--- src/rtl/gpu_mem_pkg.sv ---
// ---------------------------------------------------------------------------
// gpu_mem_pkg
// Shared types and constants for the GPU memory-fetch path.
//   arb_state_t : burst read arbiter state (IDLE / ISSUE / DATA)
//   REQ_VERTEX / REQ_COLOR : requester slot indices on the read arbiter
//   len_w()     : width of a burst-length field able to hold max_burst
// ---------------------------------------------------------------------------
package gpu_mem_pkg;

    typedef enum logic [1:0] {
        IDLE  = 2'd0,
        ISSUE = 2'd1,
        DATA  = 2'd2
    } arb_state_t;

    localparam int REQ_VERTEX = 0;
    localparam int REQ_COLOR  = 1;

    // One extra bit so that max_burst itself is representable.
    function automatic int len_w(input int max_burst);
        return $clog2(max_burst) + 1;
    endfunction

endpackage

--- src/rtl/rr_arbiter.sv ---
// ---------------------------------------------------------------------------
// rr_arbiter
// Combinational round-robin pick: the first asserted request at or after
// the pointer, wrapping around to index 0.
// Ports:
//   req_i       : request vector
//   ptr_i       : index with highest priority this cycle
//   grant_o     : one-hot grant (all zero when no request)
//   grant_idx_o : encoded index of the grant (0 when no request)
// ---------------------------------------------------------------------------
module rr_arbiter #(
    parameter  int N_REQ = 2,
    localparam int IDX_W = (N_REQ > 1) ? $clog2(N_REQ) : 1
) (
    input  logic [N_REQ-1:0] req_i,
    input  logic [IDX_W-1:0] ptr_i,
    output logic [N_REQ-1:0] grant_o,
    output logic [IDX_W-1:0] grant_idx_o
);

    logic [N_REQ-1:0] mask;
    logic [N_REQ-1:0] req_hi;
    logic [N_REQ-1:0] pick;

    // Requests at or above the pointer win over the wrapped-around ones.
    genvar gi;
    generate
        for (gi = 0; gi < N_REQ; gi++) begin : g_mask
            assign mask[gi] = (IDX_W'(gi) >= ptr_i);
        end
    endgenerate

    assign req_hi = req_i & mask;
    assign pick   = (|req_hi) ? req_hi : req_i;

    // Scan from the top down so the lowest set bit of pick is kept.
    always_comb begin
        grant_o     = '0;
        grant_idx_o = '0;
        for (int k = N_REQ - 1; k >= 0; k--) begin
            if (pick[k]) begin
                grant_o     = '0;
                grant_o[k]  = 1'b1;
                grant_idx_o = IDX_W'(k);
            end
        end
    end

endmodule

--- src/rtl/mem_read_arbiter.sv ---
// ---------------------------------------------------------------------------
// mem_read_arbiter
// Shares one Avalon-MM burst read port between N_REQ fetch units. One burst
// is outstanding at a time; grants rotate round-robin and returned beats are
// registered and steered to the owner of the active burst.
// Ports:
//   clk, reset_n        : clock, asynchronous active-low reset
//   req_valid/addr/len  : per-requester burst requests
//   req_ready           : one-hot accept, combinational in the IDLE cycle
//   rsp_valid/data/last : returned beat (one-hot owner), one cycle latency
//   mem_*               : Avalon-MM read master
//   busy                : arbiter not idle
// Optional build macro MEM_ARB_STATS_EN adds:
//   grant_count         : per-requester accepted-burst counters
//   stall_cycles        : ISSUE cycles spent under mem_waitrequest
// ---------------------------------------------------------------------------
module mem_read_arbiter
    import gpu_mem_pkg::*;
#(
    parameter  int ADDR_WIDTH = 32,
    parameter  int DATA_WIDTH = 16,
    parameter  int N_REQ      = 2,
    parameter  int MAX_BURST  = 8,
    localparam int LEN_W      = len_w(MAX_BURST),
    localparam int IDX_W      = (N_REQ > 1) ? $clog2(N_REQ) : 1
) (
    input  logic                              clk,
    input  logic                              reset_n,
    input  logic [N_REQ-1:0]                  req_valid,
    input  logic [N_REQ-1:0][ADDR_WIDTH-1:0]  req_addr,
    input  logic [N_REQ-1:0][LEN_W-1:0]       req_len,
    output logic [N_REQ-1:0]                  req_ready,
    output logic [N_REQ-1:0]                  rsp_valid,
    output logic [DATA_WIDTH-1:0]             rsp_data,
    output logic                              rsp_last,
    output logic                              mem_read,
    output logic [ADDR_WIDTH-1:0]             mem_address,
    output logic [LEN_W-1:0]                  mem_burstcount,
    input  logic                              mem_waitrequest,
    input  logic [DATA_WIDTH-1:0]             mem_readdata,
    input  logic                              mem_readdatavalid,
    output logic                              busy
`ifdef MEM_ARB_STATS_EN
    ,
    output logic [N_REQ-1:0][31:0]            grant_count,
    output logic [31:0]                       stall_cycles
`endif
);

    arb_state_t              state_q, state_d;
    logic [IDX_W-1:0]        ptr_q, owner_q, win_idx, ptr_next;
    logic [N_REQ-1:0]        win_grant, owner_onehot, rsp_valid_q;
    logic [ADDR_WIDTH-1:0]   addr_q;
    logic [LEN_W-1:0]        len_q, cnt_q, raw_len, eff_len;
    logic [DATA_WIDTH-1:0]   rsp_data_q;
    logic                    rsp_last_q;
    logic                    grant_fire, cmd_accept, beat_fire, last_beat;

    rr_arbiter #(.N_REQ(N_REQ)) u_rr (
        .req_i       (req_valid),
        .ptr_i       (ptr_q),
        .grant_o     (win_grant),
        .grant_idx_o (win_idx)
    );

    assign grant_fire = (state_q == IDLE) && (|req_valid);
    assign cmd_accept = (state_q == ISSUE) && !mem_waitrequest;
    assign beat_fire  = (state_q == DATA) && mem_readdatavalid;
    assign last_beat  = (cnt_q == len_q - LEN_W'(1));
    assign ptr_next   = (win_idx == IDX_W'(N_REQ - 1)) ? '0 : win_idx + IDX_W'(1);

    // A zero length still moves one beat; oversize bursts are clamped.
    always_comb begin
        raw_len = req_len[win_idx];
        if (raw_len == '0) begin
            eff_len = LEN_W'(1);
        end else if (raw_len > LEN_W'(MAX_BURST)) begin
            eff_len = LEN_W'(MAX_BURST);
        end else begin
            eff_len = raw_len;
        end
    end

    always_comb begin
        owner_onehot          = '0;
        owner_onehot[owner_q] = 1'b1;
    end

    // ---- FSM: state register ----
    always_ff @(posedge clk or negedge reset_n) begin
        if (!reset_n) begin
            state_q <= IDLE;
        end else begin
            state_q <= state_d;
        end
    end

    // ---- FSM: next state ----
    always_comb begin
        state_d = state_q;
        case (state_q)
            IDLE:    if (|req_valid)             state_d = ISSUE;
            ISSUE:   if (cmd_accept)             state_d = DATA;
            DATA:    if (beat_fire && last_beat) state_d = IDLE;
            default:                             state_d = IDLE;
        endcase
    end

    // ---- FSM: outputs ----
    // Command fields are driven only while issuing so the bus idles at zero.
    always_comb begin
        req_ready      = '0;
        mem_read       = 1'b0;
        mem_address    = '0;
        mem_burstcount = '0;
        busy           = (state_q != IDLE);
        case (state_q)
            IDLE:  req_ready = win_grant;
            ISSUE: begin
                mem_read       = 1'b1;
                mem_address    = addr_q;
                mem_burstcount = len_q;
            end
            default: ;
        endcase
    end

    // ---- Burst context and response register ----
    always_ff @(posedge clk or negedge reset_n) begin
        if (!reset_n) begin
            ptr_q       <= '0;
            owner_q     <= '0;
            addr_q      <= '0;
            len_q       <= '0;
            cnt_q       <= '0;
            rsp_data_q  <= '0;
            rsp_valid_q <= '0;
            rsp_last_q  <= 1'b0;
        end else begin
            rsp_valid_q <= '0;
            rsp_last_q  <= 1'b0;
            if (grant_fire) begin
                addr_q  <= req_addr[win_idx];
                len_q   <= eff_len;
                owner_q <= win_idx;
                ptr_q   <= ptr_next;
                cnt_q   <= '0;
            end
            if (beat_fire) begin
                rsp_data_q  <= mem_readdata;
                rsp_valid_q <= owner_onehot;
                rsp_last_q  <= last_beat;
                cnt_q       <= cnt_q + LEN_W'(1);
            end
        end
    end

    assign rsp_valid = rsp_valid_q;
    assign rsp_data  = rsp_data_q;
    assign rsp_last  = rsp_last_q;

`ifdef MEM_ARB_STATS_EN
    logic [31:0] grant_cnt_q [N_REQ];
    logic [31:0] stall_cnt_q;

    always_ff @(posedge clk or negedge reset_n) begin
        if (!reset_n) begin
            for (int k = 0; k < N_REQ; k++) begin
                grant_cnt_q[k] <= '0;
            end
            stall_cnt_q <= '0;
        end else begin
            for (int k = 0; k < N_REQ; k++) begin
                if (grant_fire && (win_idx == IDX_W'(k))) begin
                    grant_cnt_q[k] <= grant_cnt_q[k] + 32'd1;
                end
            end
            if ((state_q == ISSUE) && mem_waitrequest) begin
                stall_cnt_q <= stall_cnt_q + 32'd1;
            end
        end
    end

    genvar gi;
    generate
        for (gi = 0; gi < N_REQ; gi++) begin : g_grant_cnt
            assign grant_count[gi] = grant_cnt_q[gi];
        end
    endgenerate

    assign stall_cycles = stall_cnt_q;
`endif

endmodule

--- config.mk ---
export PLATFORM = asap7
export DESIGN_NAME = mem_read_arbiter
export DESIGN_NICKNAME = d
export VERILOG_FILES = /design/src/rtl/gpu_mem_pkg.sv /design/src/rtl/rr_arbiter.sv /design/src/rtl/mem_read_arbiter.sv
export SDC_FILE = /design/constraint.sdc
export NUM_CORES = 1
export LEC_CHECK = 0
export BUFFER_PORTS_ARGS = -buffer_cell BUFx2_ASAP7_75t_R
export CAP_MARGIN = 20
export CELL_PAD_IN_SITES_DETAIL_PLACEMENT = 1
export CELL_PAD_IN_SITES_GLOBAL_PLACEMENT = 1
export CORE_ASPECT_RATIO = 0.5
export CORE_UTILIZATION = 39
export CORNER = WC
export DETAILED_ROUTE_END_ITERATION = 6
export GPL_ROUTABILITY_DRIVEN = 0
export GPL_TIMING_DRIVEN = 0
export PLACE_DENSITY_LB_ADDON = 0.1
export SETUP_SLACK_MARGIN = 50.0
export SYNTH_ARGS = -nofsm -noshare
export SYNTH_HDL_FRONTEND = slang
export SYNTH_SLANG_ARGS = --single-unit
--- constraint.sdc ---
# times in ps, capacitances in fF
create_clock -name clk -period 388 [get_ports clk]
set_input_delay 19.4 -clock clk [delete_from_list [all_inputs] [get_ports clk]]
set_output_delay 19.4 -clock clk [all_outputs]
set_load 1 [all_outputs]
--- asap7_excerpts/config.mk ---
# From asap7/config.mk (excerpt)
# A value set with ?= is a default, which the design's own settings replace.
export DONT_USE_CELLS          = *x1p*_ASAP7* *xp*_ASAP7*
export DONT_USE_CELLS          += SDF* ICG*
export IO_PLACER_H             ?= M4
export IO_PLACER_V             ?= M5
export PLACE_DENSITY ?= 0.60
export MIN_ROUTING_LAYER       ?= M2
export MIN_CLK_ROUTING_LAYER   ?= M4
export MAX_ROUTING_LAYER       ?= M7
--- asap7_excerpts/tech.lef ---
# From asap7/lef/asap7_tech_1x_201209.lef (excerpt)
LAYER M1
  TYPE ROUTING ;
  DIRECTION VERTICAL ;
  PITCH 0.036 ;
  WIDTH 0.018 ;
END M1
LAYER M2
  TYPE ROUTING ;
  DIRECTION HORIZONTAL ;
  WIDTH 0.018 ;
  PITCH 0.045 0.036 ;
END M2
LAYER M3
  TYPE ROUTING ;
  DIRECTION VERTICAL ;
  PITCH 0.036 ;
  WIDTH 0.018 ;
END M3
LAYER M4
  TYPE ROUTING ;
  DIRECTION HORIZONTAL ;
  PITCH 0.048 ;
  WIDTH 0.024 ;
END M4
LAYER M5
  TYPE ROUTING ;
  DIRECTION VERTICAL ;
  PITCH 0.048 ;
  WIDTH 0.024 ;
END M5
LAYER M6
  TYPE ROUTING ;
  DIRECTION HORIZONTAL ;
  PITCH 0.064 ;
  WIDTH 0.032 ;
END M6
LAYER M7
  TYPE ROUTING ;
  DIRECTION VERTICAL ;
  PITCH 0.064 ;
  WIDTH 0.032 ;
  TYPE ROUTING ;
  DIRECTION VERTICAL ;
END M7
# From asap7/lef/asap7sc7p5t_28_R_1x_220121a.lef (excerpt)
SITE asap7sc7p5t
  CLASS CORE ;
  SIZE 0.054 BY 0.270 ;
END asap7sc7p5t
--- asap7_excerpts/setRC.tcl ---
# From asap7/setRC.tcl (excerpt)
# kohm/um and fF/um, for estimates until the routed wires are extracted.
set_layer_rc -layer M2 -resistance 4.62311E-02 -capacitance 1.84542E-01
set_layer_rc -layer M3 -resistance 3.63251E-02 -capacitance 1.53955E-01
set_layer_rc -layer M4 -resistance 2.03083E-02 -capacitance 1.89434E-01
set_layer_rc -layer M5 -resistance 1.93005E-02 -capacitance 1.71593E-01
set_layer_rc -layer M6 -resistance 1.18619E-02 -capacitance 1.76146E-01
set_layer_rc -layer M7 -resistance 1.25311E-02 -capacitance 1.47030E-01
set_wire_rc -signal -resistance 3.23151E-02 -capacitance 1.73323E-01
set_wire_rc -clock -resistance 5.13971E-02 -capacitance 1.44549E-01
--- asap7_excerpts/cells.lib ---
/* An excerpt, not the whole library; the values are those that the flow read. Cells: for some kinds
   of gate, the type with the most instances after synthesis of the first run. It also covers part
   of the worst setup path after layout of the first run. Some of that path's arcs have their delay
   table, with only the index points near the path's slews and loads. Of an arc's conditions, only
   those that set its delay on the path are kept. Units and nominal conditions, the same in each
   file, are given once. Everything else is left out. */
/* asap7/lib/NLDM/asap7sc7p5t_INVBUF_RVT_SS_nldm_220122.lib.gz */
library (asap7sc7p5t_INVBUF_RVT_SS_nldm_211120) {
  delay_model : table_lookup;
  capacitive_load_unit (1,ff);
  leakage_power_unit : "1pW";
  time_unit : "1ps";
  voltage_unit : "1V";
  nom_temperature : 100;
  nom_voltage : 0.63;
  operating_conditions (PVT_0P63V_100C) {
    process : 1;
    temperature : 100;
    voltage : 0.63;
  }
  lu_table_template (delay_template_7x7_x1) {
    variable_1 : input_net_transition;
    variable_2 : total_output_net_capacitance;
  }
  cell (BUFx2_ASAP7_75t_R) {
    area : 0.0729;
    pin (Y) {
      direction : output;
      function : "A";
      max_capacitance : 92.16;
      timing () {
        related_pin : "A";
        timing_sense : positive_unate;
        timing_type : combinational;
        cell_fall (delay_template_7x7_x1) {
          index_1 ("10, 20, 40");
          index_2 ("1.44, 2.88, 5.76");
          values ( \
            "29.3422, 33.9744, 41.8852", \
            "32.9584, 37.607, 45.5072", \
            "39.9892, 44.6455, 52.5143" \
          );
        }
      }
    }
    pin (A) {
      direction : input;
      capacitance : 0.5065;
    }
  }
  cell (INVx1_ASAP7_75t_R) {
    area : 0.04374;
    leakage_power () {
      value : 707.158;
    }
    pin (Y) {
      direction : output;
      function : "!A";
      max_capacitance : 46.08;
    }
    pin (A) {
      direction : input;
      capacitance : 0.578766;
    }
  }
  cell (INVx4_ASAP7_75t_R) {
    area : 0.08748;
    pin (Y) {
      direction : output;
      function : "!A";
      max_capacitance : 184.32;
      timing () {
        related_pin : "A";
        timing_sense : negative_unate;
        timing_type : combinational;
        cell_fall (delay_template_7x7_x1) {
          index_1 ("20, 40, 80");
          index_2 ("2.88, 5.76");
          values ( \
            "12.7485, 16.8706", \
            "17.1784, 22.9865", \
            "23.169, 31.2518" \
          );
        }
      }
    }
    pin (A) {
      direction : input;
      capacitance : 2.17094;
    }
  }
}
/* asap7/lib/NLDM/asap7sc7p5t_SEQ_RVT_SS_nldm_220123.lib */
library (asap7sc7p5t_SEQ_RVT_SS_nldm_220123) {
  cell (DFFASRHQNx1_ASAP7_75t_R) {
    area : 0.37908;
    leakage_power () {
      value : 4004.39;
    }
    pin (QN) {
      direction : output;
      function : "IQN";
      max_capacitance : 46.08;
    }
    pin (CLK) {
      direction : input;
      capacitance : 0.433982;
    }
    pin (D) {
      direction : input;
      capacitance : 0.527811;
    }
    pin (RESETN) {
      direction : input;
      capacitance : 0.704025;
    }
    pin (SETN) {
      direction : input;
      capacitance : 1.02641;
    }
    ff (IQN,IQNN) {
      clear : "!SETN";
      clocked_on : "CLK";
      next_state : "!D";
      preset : "!RESETN";
    }
  }
}
/* asap7/lib/NLDM/asap7sc7p5t_SIMPLE_RVT_SS_nldm_211120.lib.gz */
library (asap7sc7p5t_SIMPLE_RVT_SS_nldm_211120) {
  lu_table_template (delay_template_7x7_x1) {
    variable_1 : input_net_transition;
    variable_2 : total_output_net_capacitance;
  }
  cell (AND2x2_ASAP7_75t_R) {
    area : 0.08748;
    pin (Y) {
      direction : output;
      function : "(A * B)";
      max_capacitance : 92.16;
      timing () {
        related_pin : "B";
        timing_sense : positive_unate;
        timing_type : combinational;
        cell_rise (delay_template_7x7_x1) {
          index_1 ("10, 20, 40");
          index_2 ("1.44, 2.88");
          values ( \
            "29.6422, 35.3243", \
            "32.8624, 38.5289", \
            "39.1545, 44.7979" \
          );
        }
      }
    }
    pin (A) {
      direction : input;
      capacitance : 0.447496;
    }
    pin (B) {
      direction : input;
      capacitance : 0.490388;
    }
  }
  cell (AND3x1_ASAP7_75t_R) {
    area : 0.08748;
    leakage_power () {
      value : 1507.8;
    }
    pin (Y) {
      direction : output;
      function : "(A * B * C)";
      max_capacitance : 46.08;
    }
    pin (A) {
      direction : input;
      capacitance : 0.548668;
    }
    pin (B) {
      direction : input;
      capacitance : 0.511133;
    }
    pin (C) {
      direction : input;
      capacitance : 0.510343;
    }
  }
  cell (XOR2x2_ASAP7_75t_R) {
    area : 0.16038;
    pin (Y) {
      direction : output;
      function : "(A * !B) + (!A * B)";
      max_capacitance : 92.16;
      timing () {
        related_pin : "B";
        timing_sense : negative_unate;
        timing_type : combinational;
        when : "A";
        cell_rise (delay_template_7x7_x1) {
          index_1 ("40, 80, 160");
          index_2 ("1.44, 2.88");
          values ( \
            "59.9333, 65.8999", \
            "69.838, 75.7896", \
            "83.8464, 89.8655" \
          );
        }
      }
    }
    pin (A) {
      direction : input;
      capacitance : 0.847255;
    }
    pin (B) {
      direction : input;
      capacitance : 0.901156;
    }
  }
}
# == The excerpt's cells in the synthesized netlist of the first run ==
# synth_cell_usage
cell_type,n,area_um2
DFFASRHQNx1,63,23.882
AND3x1,42,3.674
INVx1,41,1.793
AND2x2,21,1.837
BUFx2,20,1.458
XOR2x2,3,0.481
types not in the excerpt (21),147,17.598
total,337,50.724

# == Cell delays on the worst setup path of the routed design of the first run ==
# Loads are pin plus wire capacitance. Wire resistance can move a delay away from a plain table lookup.
# layout_launch
path_kind,flip-flop to flip-flop
launch_clock_arrival_ps,92.0
# layout_path_arcs
cell_type,pins,edge_in_out,wire_delay_in_ps,input_slew_ps,load_fF,cell_delay_ps
DFFASRHQNx1,CLK -> QN,rise -> rise,0.0,34.2,1.75,96.9
BUFx3,A -> Y,rise -> rise,0.3,46.4,3.06,39.5
INVx4,A -> Y,rise -> fall,0.4,21.9,3.96,14.6
BUFx2,A -> Y,fall -> fall,0.3,15.8,0.91,29.7
BUFx3,A -> Y,fall -> fall,0.1,12.2,1.62,27.6
OR5x1,B -> Y,fall -> fall,0.3,13.1,2.35,78.9
XOR2x2,B -> Y,fall -> rise,0.2,44.6,0.85,58.6
AND2x2,B -> Y,rise -> rise,0.1,16.8,0.90,29.7
# layout_path_end
t_arrival_ps,469.1
t_required_ps,452.3
path_slack_ps,-16.9

==> results.txt, run 1 <==
----------------------------------------------------
[STA]
  Final WS setup ... -16.86 ps
  Highest clock rate ... 2.470 GHz
  Max-slew violations ... 0
  Setup repair after global routing missed its margin ... yes
  Max_slew headroom ... 0.5995
  Final count of hold timing violations ... 0
  Fin crit period ... 404.9 ps
  Worst-case clock skew ... 6.029 ps
  Tightest Pin Transition ... 128.2 ps
  Worst hold margin ... 4.125 ps
  Final setup fails ... 50
  Final Cycle Share ... 1.043

[Worst setup path]
  Critical path peak fanout ... 3
  Worst Reg2Reg Path Length in Cells ... 7
  Arr. time, crit path ... 469 ps
  Endpoint of the worst-slack reg-to-reg timing path ... cnt_q[2]$_DFFE_PN0P_
  Worst R2R Start ... state_q[0]$_DFFE_PN0P_
  Worst-path cell chain ... BUFx3 -> INVx4 -> BUFx2 -> BUFx3 -> OR5x1 -> XOR2x2 -> AND2x2
  CP endpoint ... cnt_q[2]$_DFFE_PN0P_
  R2R Setup Slk ... -17 ps
  Worst EP required ... 452 ps
  Type of destination of the critical path ... flop
  Top Family by Delay on Critical Path ... buffers and inverters
  Startpoint Class ... flop
  Cell with the largest stage delay on the worst path ... DFFASRHQNx1
  Number of cells on the critical path ... 7
  Worst path bufs/invs ... 4
  CP Launch Point ... state_q[0]$_DFFE_PN0P_
  Critical Path Max Stage Delay ... 97 ps
  Cell type with the highest occurrence count on the critical path ... BUFx3
  Worst Path Class, Setup ... reg2reg

[Place]
  Detailed Place HPWL ... 1004 um
  Placed Cells ... 611
  PortBufs ... 152

[Yosys]
  Top post-synthesis cells by area ... DFFASRHQNx1 (47%), AOI211x1 (9.0%), AND3x1 (7.2%)
  Synth warnings ... 1
  Cell Area, Synth ... 50.72 um2
  Share of the yosys chip area belonging to registers ... 0.4708
  Post-synth top area cell ... DFFASRHQNx1
  Most common flop cell mapped by yosys ... DFFASRHQNx1
  Post-synthesis cell count ... 337
  Library cells used by synthesis ... 27
  Number of register bits inferred by synthesis ... 63
  Most repeated cell in the gate-level netlist after synthesis ... DFFASRHQNx1
  Fraction of registers with async set or reset after synthesis ... 1.000
  Post-Synthesis Mean Instance Area ... 0.1505 um2
  Synth cell count leaders ... DFFASRHQNx1 (63), AND3x1 (42), INVx1 (41)
  Top-area cell type share of the netlist area ... 0.4708

[Clocking]
  Clock root cell ... BUFx4
  CTS tree ... built
  Clock input transition at the sequential cells of the worst setup and hold paths ... 34 ps
  Skew-Pair Late Insertion Delay ... 92 ps
  CTS buffer count ... 9
  CTS Sinks ... 63
  Number of H-tree branching levels ... 3
  Longest Clk Path Bufs ... 2

[Worst hold path]
  Worst Hold Class ... in2reg
  Hold-critical path depth ... 4
  Min-Delay Startpoint ... mem_readdata[6]

[Floorplan]
  Rows ... 29
  Floorplan core area ... 126.0 um2
  Die Outline Area ... 182.4 um2
  Initial core utilization ... 0.4026
  Number of ports placed on the die boundary ... 153
  Die extent in x ... 18.13 um
  Overall die height ... 10.06 um

[Pwr]
  Worst VDD drop ... 4.388 mV
  Post-layout total power ... 1.016 mW
  Static leakage ... 1067 nW
  Cell area power density ... 11610 nW/um2

[Drt]
  Drt pass-1 iters ... 3
  Detail Route M4 WL ... 232 um
  DRC marker count from the first detailed-route iteration ... 74
  Avg WL per Cell ... 2.512 um
  Final wirelength ... 2027 um
  Number of nets with antenna violations after routing ... 0
  Via count of the routed design ... 5317
  Detail-routed via count per cell ... 6.589
  DRT M2 WL ... 653 um
  Wire length on M3 ... 1036 um
  DRC ... 0

[Global routing]
  GRT Util Overall ... 0.1243
  Number of global-route vias before repair ... 5205
  Pin count of the biggest net entering global routing ... 26
  First-pass GRT wire length ... 2796 um
  Gr ovfl total ... 0

[Status]
  Outcome ... finished, violations left
  Violated checks ... setup timing

[Finish]
  Layout overhead on the synthesized area ... 72.64%
  Number of fillers in the final layout ... 1058
  Proportion of layout cells with a drive suffix above 1 ... 0.5915
  Total number of nets in the final design ... 838
  Antenna cell count ... 0
  Fin cells ... 807

[Job]
  Number of maximum-capacitance constraint violations ... 0

----------------------------------------------------
cell families after synthesis:
family / after synthesis / synth area share
compound gates: 99 / 0.2538
xor+xnor: 6 / 0.01897
buf+inv: 67 / 0.07790
flops: 63 / 0.4708
other cells: 1 / 0.0008623
simple gates: 101 / 0.1776
worst min-delay path, stage by stage:
cell and delay, ps:
BUFx2 23, BUFx2 26, AND2x2 28, AO21x1 26
how the worst min path moves through the flow:
stage | end | slack [ps]
6_report | rsp_data[6]$_DFFE_PN0P_ | 4
4_1_cts | len_q[1]$_DFFE_PN0P_ | 0.5
5_1_grt | rsp_data[6]$_DFFE_PN0P_ | 0.01
3_5_place_dp | addr_q[10]$_DFFE_PN0P_ | 35
3_3_place_gp | state_q[0]$_DFFE_PN0P_ | 58
2_1_floorplan | addr_q[0]$_DFFE_PN0P_ | -9
area by class of cell:
class                           instances  area, um2  area share
Tie cell                               63      2.756     0.03147
Clock inverter                          3     0.2624    0.002997
Tap cell                               58      1.691     0.01931
Sequential cell                        63      23.88      0.2727
Clock buffer                           13      1.604     0.01832
Timing Repair Buffer                  334      27.80      0.3175
Buffer                                 26      3.718     0.04246
Multi-Input combinational cell        206      23.95      0.2736
Inverter                               41      1.895     0.02165
report_power, final:
part / switching [mW] / internal (mW) / leakage, nW
logic: 0.264 / 0.319 / 883
registers: 0.0588 / 0.251 / 152
clock network: 0.0588 / 0.0629 / 32.8
metal layers:
metal,vias to the layer above,global-route usage,share of wire
M3,403,0.2681,0.51
M5,0,0.03877,0.051
M4,107,0.04928,0.11
M7,-,0,0
M2,2908,0.2478,0.32
M6,0,0,0
M1,1899,-,-
timing repair:
item                       4_1_cts  5_1_grt
setup endpoints to repair       91      101
gates resized for setup        141       37
setup buffers                   30        7
cloned                           5        2
hold buffers                   129        7
pin swaps                       33       17
hold endpoints to repair        93        7
stage by stage:
stage | setup TNS [ps] | setup WS, ps | utilization | cell area (um2)
after floorplan | 0 | 41.73 | - | 53.49
after global placement | -8.395 | -3.068 | 0.5259 | 66.27
after detailed placement | -37.06 | -4.609 | 0.5307 | 66.86
after CTS | -7.136 | -2.829 | 0.6723 | 84.71
after global routing | -1076 | -29.33 | 0.6950 | 87.57
final | -438.1 | -16.86 | 0.6950 | 87.57
cells in the final DEF, fill, tap and decap left out, types with 7 or more instances in the layout:
master / synthesis / routed
BUFx12f: 0 / 7
AO21x1: 24 / 24
NOR2x2: 0 / 15
AOI21x1: 29 / 29
AND2x2: 21 / 21
INVx1: 41 / 38
BUFx2: 20 / 261
BUFx6f: 3 / 40
TIEHIx1: 1 / 63
BUFx3: 3 / 51
AOI211x1: 26 / 26
AND3x1: 42 / 40
BUFx4: 0 / 9
DFFASRHQNx1: 63 / 63
NOR2x1: 29 / 14
sequential cells by signal (all words and copies together), names as in the netlist, 2 cells and up:
name and cells:
addr_q 32, cnt_q 4, len_q 4, rsp_data 16
rsp_valid 2, state_q 2
(Power assumes the default switching activity.)
==> inputs of run 2 (changes only) <==
--- a/config.mk
+++ b/config.mk
@@ -10,7 +10,7 @@
 export CELL_PAD_IN_SITES_DETAIL_PLACEMENT = 1
 export CELL_PAD_IN_SITES_GLOBAL_PLACEMENT = 1
 export CORE_ASPECT_RATIO = 0.5
-export CORE_UTILIZATION = 39
+export CORE_UTILIZATION = 32
 export CORNER = WC
 export DETAILED_ROUTE_END_ITERATION = 6
 export GPL_ROUTABILITY_DRIVEN = 0
==> results.txt, run 2 (synthesis gave the netlist of run 1 again) <==
----------------------------------------------------
[Drt]
  Detail Route M4 WL ... 141 um (was 232 um)
  Detail-routed via count per cell ... 6.224 (was 6.589)
  Final wirelength ... 1704 um (was 2027 um)
  DRC marker count from the first detailed-route iteration ... 56 (was 74)
  DRC ... 0 (unchanged)
  DRT M2 WL ... 618 um (was 653 um)
  Drt pass-1 iters ... 2 (was 3)
  Wire length on M3 ... 846 um (was 1036 um)
  Avg WL per Cell ... 2.096 um (was 2.512 um)
  Number of nets with antenna violations after routing ... 0 (unchanged)
  Via count of the routed design ... 5060 (was 5317)

[Finish]
  Layout overhead on the synthesized area ... 71.08% (was 72.64%)
  Total number of nets in the final design ... 838 (unchanged)
  Commonest cells after routing, fill and taps aside ... BUFx2 (270), DFFASRHQNx1 (63), TIEHIx1 (63), BUFx3 (45), AND3x1 (41) (was BUFx2 (261), DFFASRHQNx1 (63), TIEHIx1 (63), BUFx3 (51))
  Largest register by flop count ... addr_q (unchanged)
  Antenna cell count ... 0 (unchanged)
  Number of flip-flops under the largest register name ... 32 (unchanged)
  Fin cells ... 813 (was 807)
  Proportion of layout cells with a drive suffix above 1 ... 0.5781 (was 0.5915)
  Leading cell type in the layout, fill and taps excluded ... BUFx2 (unchanged)
  Number of fillers in the final layout ... 1142 (was 1058)

[Pwr]
  Cell area power density ... 11280 nW/um2 (was 11610 nW/um2)
  Static leakage ... 1042 nW (was 1067 nW)
  Worst VDD drop ... 3.663 mV (was 4.388 mV)
  Post-layout total power ... 979.0 uW (was 1.016 mW)

[Global routing]
  Pin count of the biggest net entering global routing ... 27 (was 26)
  Gr ovfl total ... 0 (unchanged)
  Number of global-route vias before repair ... 5108 (was 5205)
  Fraction of M3 tracks used by global routing ... 0.1975 (was 0.2681)
  M4 Usage GRT ... 0.03563 (was 0.04928)
  GRT Util Overall ... 0.09658 (was 0.1243)
  Grt peak-use layer ... M2 (was M3)
  First-pass GRT wire length ... 2625 um (was 2796 um)
  GR Util M2 ... 0.2019 (was 0.2478)

[STA]
  Final count of hold timing violations ... 0 (unchanged)
  Worst hold margin ... 2.608 ps (was 4.125 ps)
  Final WS setup ... -9.010 ps (was -16.86 ps)
  Max-slew violations ... 0 (unchanged)
  Final setup fails ... 25 (was 50)
  Setup repair after global routing missed its margin ... yes (unchanged)
  Tightest Pin Transition ... 107.5 ps (was 128.2 ps)
  Fin crit period ... 397.0 ps (was 404.9 ps)
  Highest clock rate ... 2.519 GHz (was 2.470 GHz)
  Final Cycle Share ... 1.023 (was 1.043)
  Worst-case clock skew ... 6.513 ps (was 6.029 ps)
  Max_slew headroom ... 0.6640 (was 0.5995)

[Worst setup path]
  Worst EP required ... 369 ps (was 452 ps)
  Type of destination of the critical path ... output pin (was flop)
  Worst-path cell chain ... BUFx6f -> AND2x4 -> OA211x2 -> BUFx6f -> BUFx6f (was BUFx3 -> INVx4 -> BUFx2 -> BUFx3 -> OR5x1 -> XOR2x2 -> AND2x2)
  Critical Path Max Stage Delay ... 99 ps (was 97 ps)
  Cell type with the highest occurrence count on the critical path ... BUFx6f (was BUFx3)
  Critical path peak fanout ... 6 (was 3)
  Cell with the largest stage delay on the worst path ... DFFASRHQNx1 (unchanged)
  Startpoint Class ... flop (unchanged)
  Worst path bufs/invs ... 3 (was 4)
  Top Family by Delay on Critical Path ... flip-flops (was buffers and inverters)
  Arr. time, crit path ... 378 ps (was 469 ps)
  Worst Path Class, Setup ... reg2out (was reg2reg)
  R2R Setup Slk ... -6 ps (was -17 ps)

[Clocking]
  Longest Clk Path Bufs ... 2 (unchanged)
  CTS buffer count ... 9 (unchanged)
  Number of H-tree branching levels ... 3 (unchanged)
  Clock input transition at the sequential cells of the worst setup and hold paths ... 35 ps (was 34 ps)
  Clock root cell ... BUFx4 (unchanged)
  CTS Sinks ... 63 (unchanged)
  CTS tree ... built (unchanged)
  Skew-Pair Late Insertion Delay ... 92 ps (about the same)

[Worst hold path]
  Worst Hold Class ... in2reg (unchanged)

[Place]
  Placed Cells ... 617 (was 611)
  PortBufs ... 152 (unchanged)
  Detailed Place HPWL ... 1022 um (was 1004 um)

[Job]
  Number of maximum-capacitance constraint violations ... 0 (unchanged)

[Floorplan]
  Floorplan core area ... 153.5 um2 (was 126.0 um2)
  Initial core utilization ... 0.3305 (was 0.4026)
  Number of ports placed on the die boundary ... 153 (unchanged)
  Die extent in x ... 19.81 um (was 18.13 um)
  Overall die height ... 10.90 um (was 10.06 um)
  Die Outline Area ... 215.9 um2 (was 182.4 um2)
  Rows ... 32 (was 29)

[Status]
  Violated checks ... setup timing (unchanged)
  Outcome ... finished, violations left (unchanged)

----------------------------------------------------
[run 2: layout make-up]
type	count	area [um2]	area share
plain buffers	26	3.572	0.04116
well taps	64	1.866	0.02151
flip-flops and latches	63	23.88	0.2752
clock buffers	13	1.604	0.01848
repair buffers	334	27.67	0.3189
inverters	41	1.910	0.02201
multi-input cells	206	23.26	0.2680
tie cells	63	2.756	0.03175
clock inverters	3	0.2624	0.003024
[run 2: per-stage QoR]
step                instance area, um2  TNS, ps    util  setup WS, ps
floorplan                        53.49        0       -         41.73
global placement                 66.44   -50.85  0.4328        -6.370
detailed placement               67.10   -78.40  0.4371        -5.876
CTS                              84.71   -112.8  0.5519        -7.489
global route                     86.78   -665.9  0.5654        -22.65
finish                           86.78   -108.6  0.5654        -9.010
[run 2: worst paths after layout]
path / cells after the start / start / end
max: 5 / state_q[1]$_DFFE_PN0P_ / req_ready[0]
min: 5 / req_addr[44] / addr_q[12]$_DFFE_PN0P_
max reg2reg: 7 / state_q[0]$_DFFE_PN0P_ / cnt_q[2]$_DFFE_PN0P_
min reg2reg: 1 / addr_q[6]$_DFFE_PN0P_ / addr_q[6]$_DFFE_PN0P_
max in group asynchronous: 7 / reset_n / rsp_data[11]$_DFFE_PN0P_
min in group asynchronous: 5 / reset_n / addr_q[10]$_DFFE_PN0P_
[run 2: worst register-to-register path, stage by stage (launching register included)]
cell and delay (ps):
DFFASRHQNx1 92, BUFx3 38, INVx4 14, BUFx2 29, BUFx3 27, OR5x1 78, XOR2x2 58, AND2x2 28
[run 2: where the power goes]
group | internal, mW | switching [mW]
combinational | 0.309 | 0.245
sequential | 0.251 | 0.0501
clock | 0.0630 | 0.0594
total | 0.623 | 0.354
[run 2: repair_timing]
action                                 4_1_cts  5_1_grt
gates resized for setup                    117       31
endpoints found under the hold margin       93        8
setup buffers                               31        4
cloned                                       6        1
hold buffers                               130        8
pin swaps                                   35       20
setup endpoints to repair                   97       98
[run 2: routing by layer]
layer,share of wire,vias up
M1,-,1899
M2,0.36,2749
M3,0.50,307
M4,0.083,105
M5,0.058,0
M6,0,0
M7,0,-
==> inputs of run 3 (changes only) <==
--- a/config.mk
+++ b/config.mk
@@ -5,8 +5,9 @@
 export SDC_FILE = /design/constraint.sdc
 export NUM_CORES = 1
 export LEC_CHECK = 0
+export ABC_AREA = 1
 export BUFFER_PORTS_ARGS = -buffer_cell BUFx2_ASAP7_75t_R
-export CAP_MARGIN = 20
+export CAP_MARGIN = 30
 export CELL_PAD_IN_SITES_DETAIL_PLACEMENT = 1
 export CELL_PAD_IN_SITES_GLOBAL_PLACEMENT = 1
 export CORE_ASPECT_RATIO = 0.5
==> results.txt, run 3 <==
----------------------------------------------------
[Status]
  Outcome ... completed (was finished, violations left)

[Yosys]
  Top post-synthesis cells by area ... DFFASRHQNx1 (46%), AND3x1 (9.4%), AO21x1 (8.2%) (was DFFASRHQNx1 (47%), AOI211x1 (9.0%), AND3x1 (7.2%))
  Number of register bits inferred by synthesis ... 63 (unchanged)
  Fraction of registers with async set or reset after synthesis ... 1.000 (unchanged)
  Top-area cell type share of the netlist area ... 0.4595 (was 0.4708)
  Most repeated cell in the gate-level netlist after synthesis ... INVx1 (was DFFASRHQNx1)
  Synth warnings ... 1 (unchanged)
  Post-synthesis cell count ... 381 (was 337)
  Library cells used by synthesis ... 30 (was 27)
  Post-synth top area cell ... DFFASRHQNx1 (unchanged)
  Synth cell count leaders ... INVx1 (65), DFFASRHQNx1 (63), AND3x1 (56) (was DFFASRHQNx1 (63), AND3x1 (42), INVx1 (41))
  Post-Synthesis Mean Instance Area ... 0.1364 um2 (was 0.1505 um2)
  Cell Area, Synth ... 51.98 um2 (was 50.72 um2)
  Share of the yosys chip area belonging to registers ... 0.4595 (was 0.4708)
  Most common flop cell mapped by yosys ... DFFASRHQNx1 (unchanged)

[STA]
  Final setup fails ... 0 (was 25)
  Setup repair after global routing missed its margin ... yes (unchanged)
  Tightest Pin Transition ... 90.21 ps (was 107.5 ps)
  Max-slew violations ... 0 (unchanged)
  Final Cycle Share ... 0.9952 (was 1.023)
  Max_slew headroom ... 0.7181 (was 0.6640)
  Final count of hold timing violations ... 0 (unchanged)
  Highest clock rate ... 2.590 GHz (was 2.519 GHz)
  Worst-case clock skew ... 5.814 ps (was 6.513 ps)
  Fin crit period ... 386.2 ps (was 397.0 ps)

[Global routing]
  Number of global-route vias before repair ... 5186 (was 5108)
  GRT Util Overall ... 0.09026 (was 0.09658)
  Gr ovfl total ... 0 (unchanged)
  Pin count of the biggest net entering global routing ... 28 (was 27)
  First-pass GRT wire length ... 2550 um (was 2625 um)

[Drt]
  DRC ... 0 (unchanged)
  DRT M2 WL ... 637 um (was 618 um)
  Number of nets with antenna violations after routing ... 0 (unchanged)
  Detail-routed via count per cell ... 6.085 (was 6.224)
  Drt pass-1 iters ... 3 (was 2)
  Detail Route M4 WL ... 132 um (was 141 um)
  Final wirelength ... 1606 um (was 1704 um)
  Via count of the routed design ... 5008 (was 5060)
  Avg WL per Cell ... 1.951 um (was 2.096 um)
  DRC marker count from the first detailed-route iteration ... 91 (was 56)
  Wire length on M3 ... 756 um (was 846 um)

[Pwr]
  Cell area power density ... 11680 nW/um2 (was 11280 nW/um2)
  Worst VDD drop ... 2.643 mV (was 3.663 mV)
  Post-layout total power ... 975.1 uW (was 979.0 uW)
  Static leakage ... 941.5 nW (was 1042 nW)

[Place]
  PortBufs ... 151 (was 152)
  Placed Cells ... 662 (was 617)
  Detailed Place HPWL ... 1054 um (was 1022 um)

[Floorplan]
  Die extent in x ... 20.02 um (was 19.81 um)
  Initial core utilization ... 0.3244 (was 0.3305)
  Number of ports placed on the die boundary ... 153 (unchanged)
  Floorplan core area ... 160.2 um2 (was 153.5 um2)
  Overall die height ... 11.01 um (was 10.90 um)
  Die Outline Area ... 220.5 um2 (was 215.9 um2)
  Rows ... 33 (was 32)

[Clocking]
  Clock input transition at the sequential cells of the worst setup and hold paths ... 34 ps (was 35 ps)
  CTS buffer count ... 9 (unchanged)
  Longest Clk Path Bufs ... 2 (unchanged)
  CTS Sinks ... 63 (unchanged)
  CTS tree ... built (unchanged)
  Number of H-tree branching levels ... 3 (unchanged)
  Skew-Pair Late Insertion Delay ... 91 ps (was 92 ps)
  Clock root cell ... BUFx4 (unchanged)

[Worst setup path]
  Number of cells on the critical path ... 7 (was 5)
  Critical path peak fanout ... 5 (was 6)
  Worst Path Class, Setup ... reg2reg (was reg2out)
  Worst path bufs/invs ... 4 (was 3)
  Worst Reg2Reg Path Length in Cells ... 7 (unchanged)
  Top Family by Delay on Critical Path ... buffers and inverters (was flip-flops)
  Critical Path Max Stage Delay ... 110 ps (was 99 ps)
  Cell with the largest stage delay on the worst path ... DFFASRHQNx1 (unchanged)
  Worst EP required ... 452 ps (was 369 ps)
  Arr. time, crit path ... 450 ps (was 378 ps)
  Worst-path cell chain ... BUFx3 -> BUFx2 -> AND3x4 -> INVx2 -> BUFx6f -> OR3x1 -> AND3x2 (was BUFx6f -> AND2x4 -> OA211x2 -> BUFx6f -> BUFx6f)
  Startpoint Class ... flop (unchanged)
  Type of destination of the critical path ... flop (was output pin)

[Job]
  Number of maximum-capacitance constraint violations ... 0 (unchanged)

[Finish]
  Area occupied by registers ... 23.88 um2 (unchanged)
  Leading cell type in the layout, fill and taps excluded ... BUFx2 (unchanged)
  Number of fillers in the final layout ... 1217 (was 1142)
  Commonest cells after routing, fill and taps aside ... BUFx2 (257), INVx1 (63), DFFASRHQNx1 (63), TIEHIx1 (63), AND3x1 (55) (was BUFx2 (270), DFFASRHQNx1 (63), TIEHIx1 (63), BUFx3 (45), AND3x1 (41))
  Proportion of layout cells with a drive suffix above 1 ... 0.5456 (was 0.5781)
  Fin cells ... 823 (was 813)
  Layout overhead on the synthesized area ... 60.56% (was 71.08%)
  Antenna cell count ... 0 (unchanged)
  Total number of nets in the final design ... 846 (was 838)
  Number of flip-flops under the largest register name ... 32 (unchanged)
  Largest register by flop count ... addr_q (unchanged)
  Area occupied by multi-input gates ... 22.91 um2 (was 23.26 um2)

[Worst hold path]
  Hold-critical path depth ... 5 (unchanged)
  Worst Hold Class ... in2reg (unchanged)

----------------------------------------------------
-- run 3: cell count changes in the layout (fill, tap and decap cells not counted), sizes merged, moves of 7 or more --
cell / delta
NAND2: +7
AND3: +15
AND2: +8
AOI211: -26
OA22: +26
AOI21: -22
INV: +28
NOR2: -10
AO21: +25
BUF: -37
-- run 3: tightest hold or removal path, stage by stage --
cell and delay (ps):
BUFx2 19, BUFx2 23, BUFx2 24, OR3x1 24
NAND2x1 13
-- run 3: power breakdown --
group,internal (mW),switching (mW)
clock network,0.0674,0.0583
registers,0.246,0.0280
logic,0.316,0.259
total,0.629,0.345
-- run 3: cells by family after synthesis --
logic type             share of synthesized area
AO/OA/AOI/OAI                             0.2140
buffers and inverters                     0.1024
other                                  0.0008415
XOR/XNOR                                 0.01234
flip-flops                                0.4595
AND/OR/NAND/NOR                           0.2109
-- run 3: final timing paths --
| path | from | to | slack (ps) |
|---|---|---|---|
| min in group asynchronous | reset_n | rsp_data[8]$_DFFE_PN0P_ | 20 |
| max in group asynchronous | reset_n | addr_q[3]$_DFFE_PN0P_ | 223 |
| hold reg to reg | owner_q$_DFFE_PN0P_ | rsp_valid[0]$_DFF_PN0_ | 94 |
| setup / recovery | state_q[0]$_DFFE_PN0P_ | cnt_q[1]$_DFFE_PN0P_ | 2 |
| hold / removal | mem_waitrequest | state_q[1]$_DFFE_PN0P_ | 4 |
| setup reg to reg | state_q[0]$_DFFE_PN0P_ | cnt_q[1]$_DFFE_PN0P_ | 2 |
-- run 3: area by class of cell --
class                      count  area share
buffer                        25     0.04018
timing repair buffer         298      0.2818
sequential                    63      0.2862
clock inverter                 3    0.002970
tie                           63     0.03302
clock buffer                  13     0.02044
multi-input combinational    223      0.2745
tap                           66     0.02306
inverter                      69     0.03791
-- run 3: per-layer routing --
metal / vias to the layer above / share of wire / global-route usage
M7: - / 0 / 0
M6: 0 / 0 / 0
M5: 0 / 0.050 / 0.02962
M4: 96 / 0.082 / 0.03469
M3: 274 / 0.47 / 0.1867
M2: 2705 / 0.40 / 0.1888
M1: 1933 / - / -
-- run 3: metrics by stage --
step                      hold slack [ps]  utilization  cell area, um2  setup WS, ps  setup TNS, ps
after floorplan                    -8.848            -           54.86         38.33              0
after global placement              58.54       0.4232           67.80         2.799              0
final                               4.016       0.5209           83.46         1.845              0
after CTS                           1.272       0.5143           82.41         2.804              0
after global routing                2.885       0.5209           83.46        -11.10         -34.82
after detailed placement            22.16       0.4272           68.45         2.505              0
-- run 3: timing repair --
| item | 4_1_cts | 5_1_grt |
|---|---|---|
| endpoints found under the hold margin | 90 | 0 |
| setup buffers | 19 | 1 |
| pin swaps | 6 | 16 |
| endpoints found under the setup margin | 91 | 103 |
| cloned | 1 | 0 |
| resized for setup | 44 | 38 |
| hold buffers | 124 | 0 |
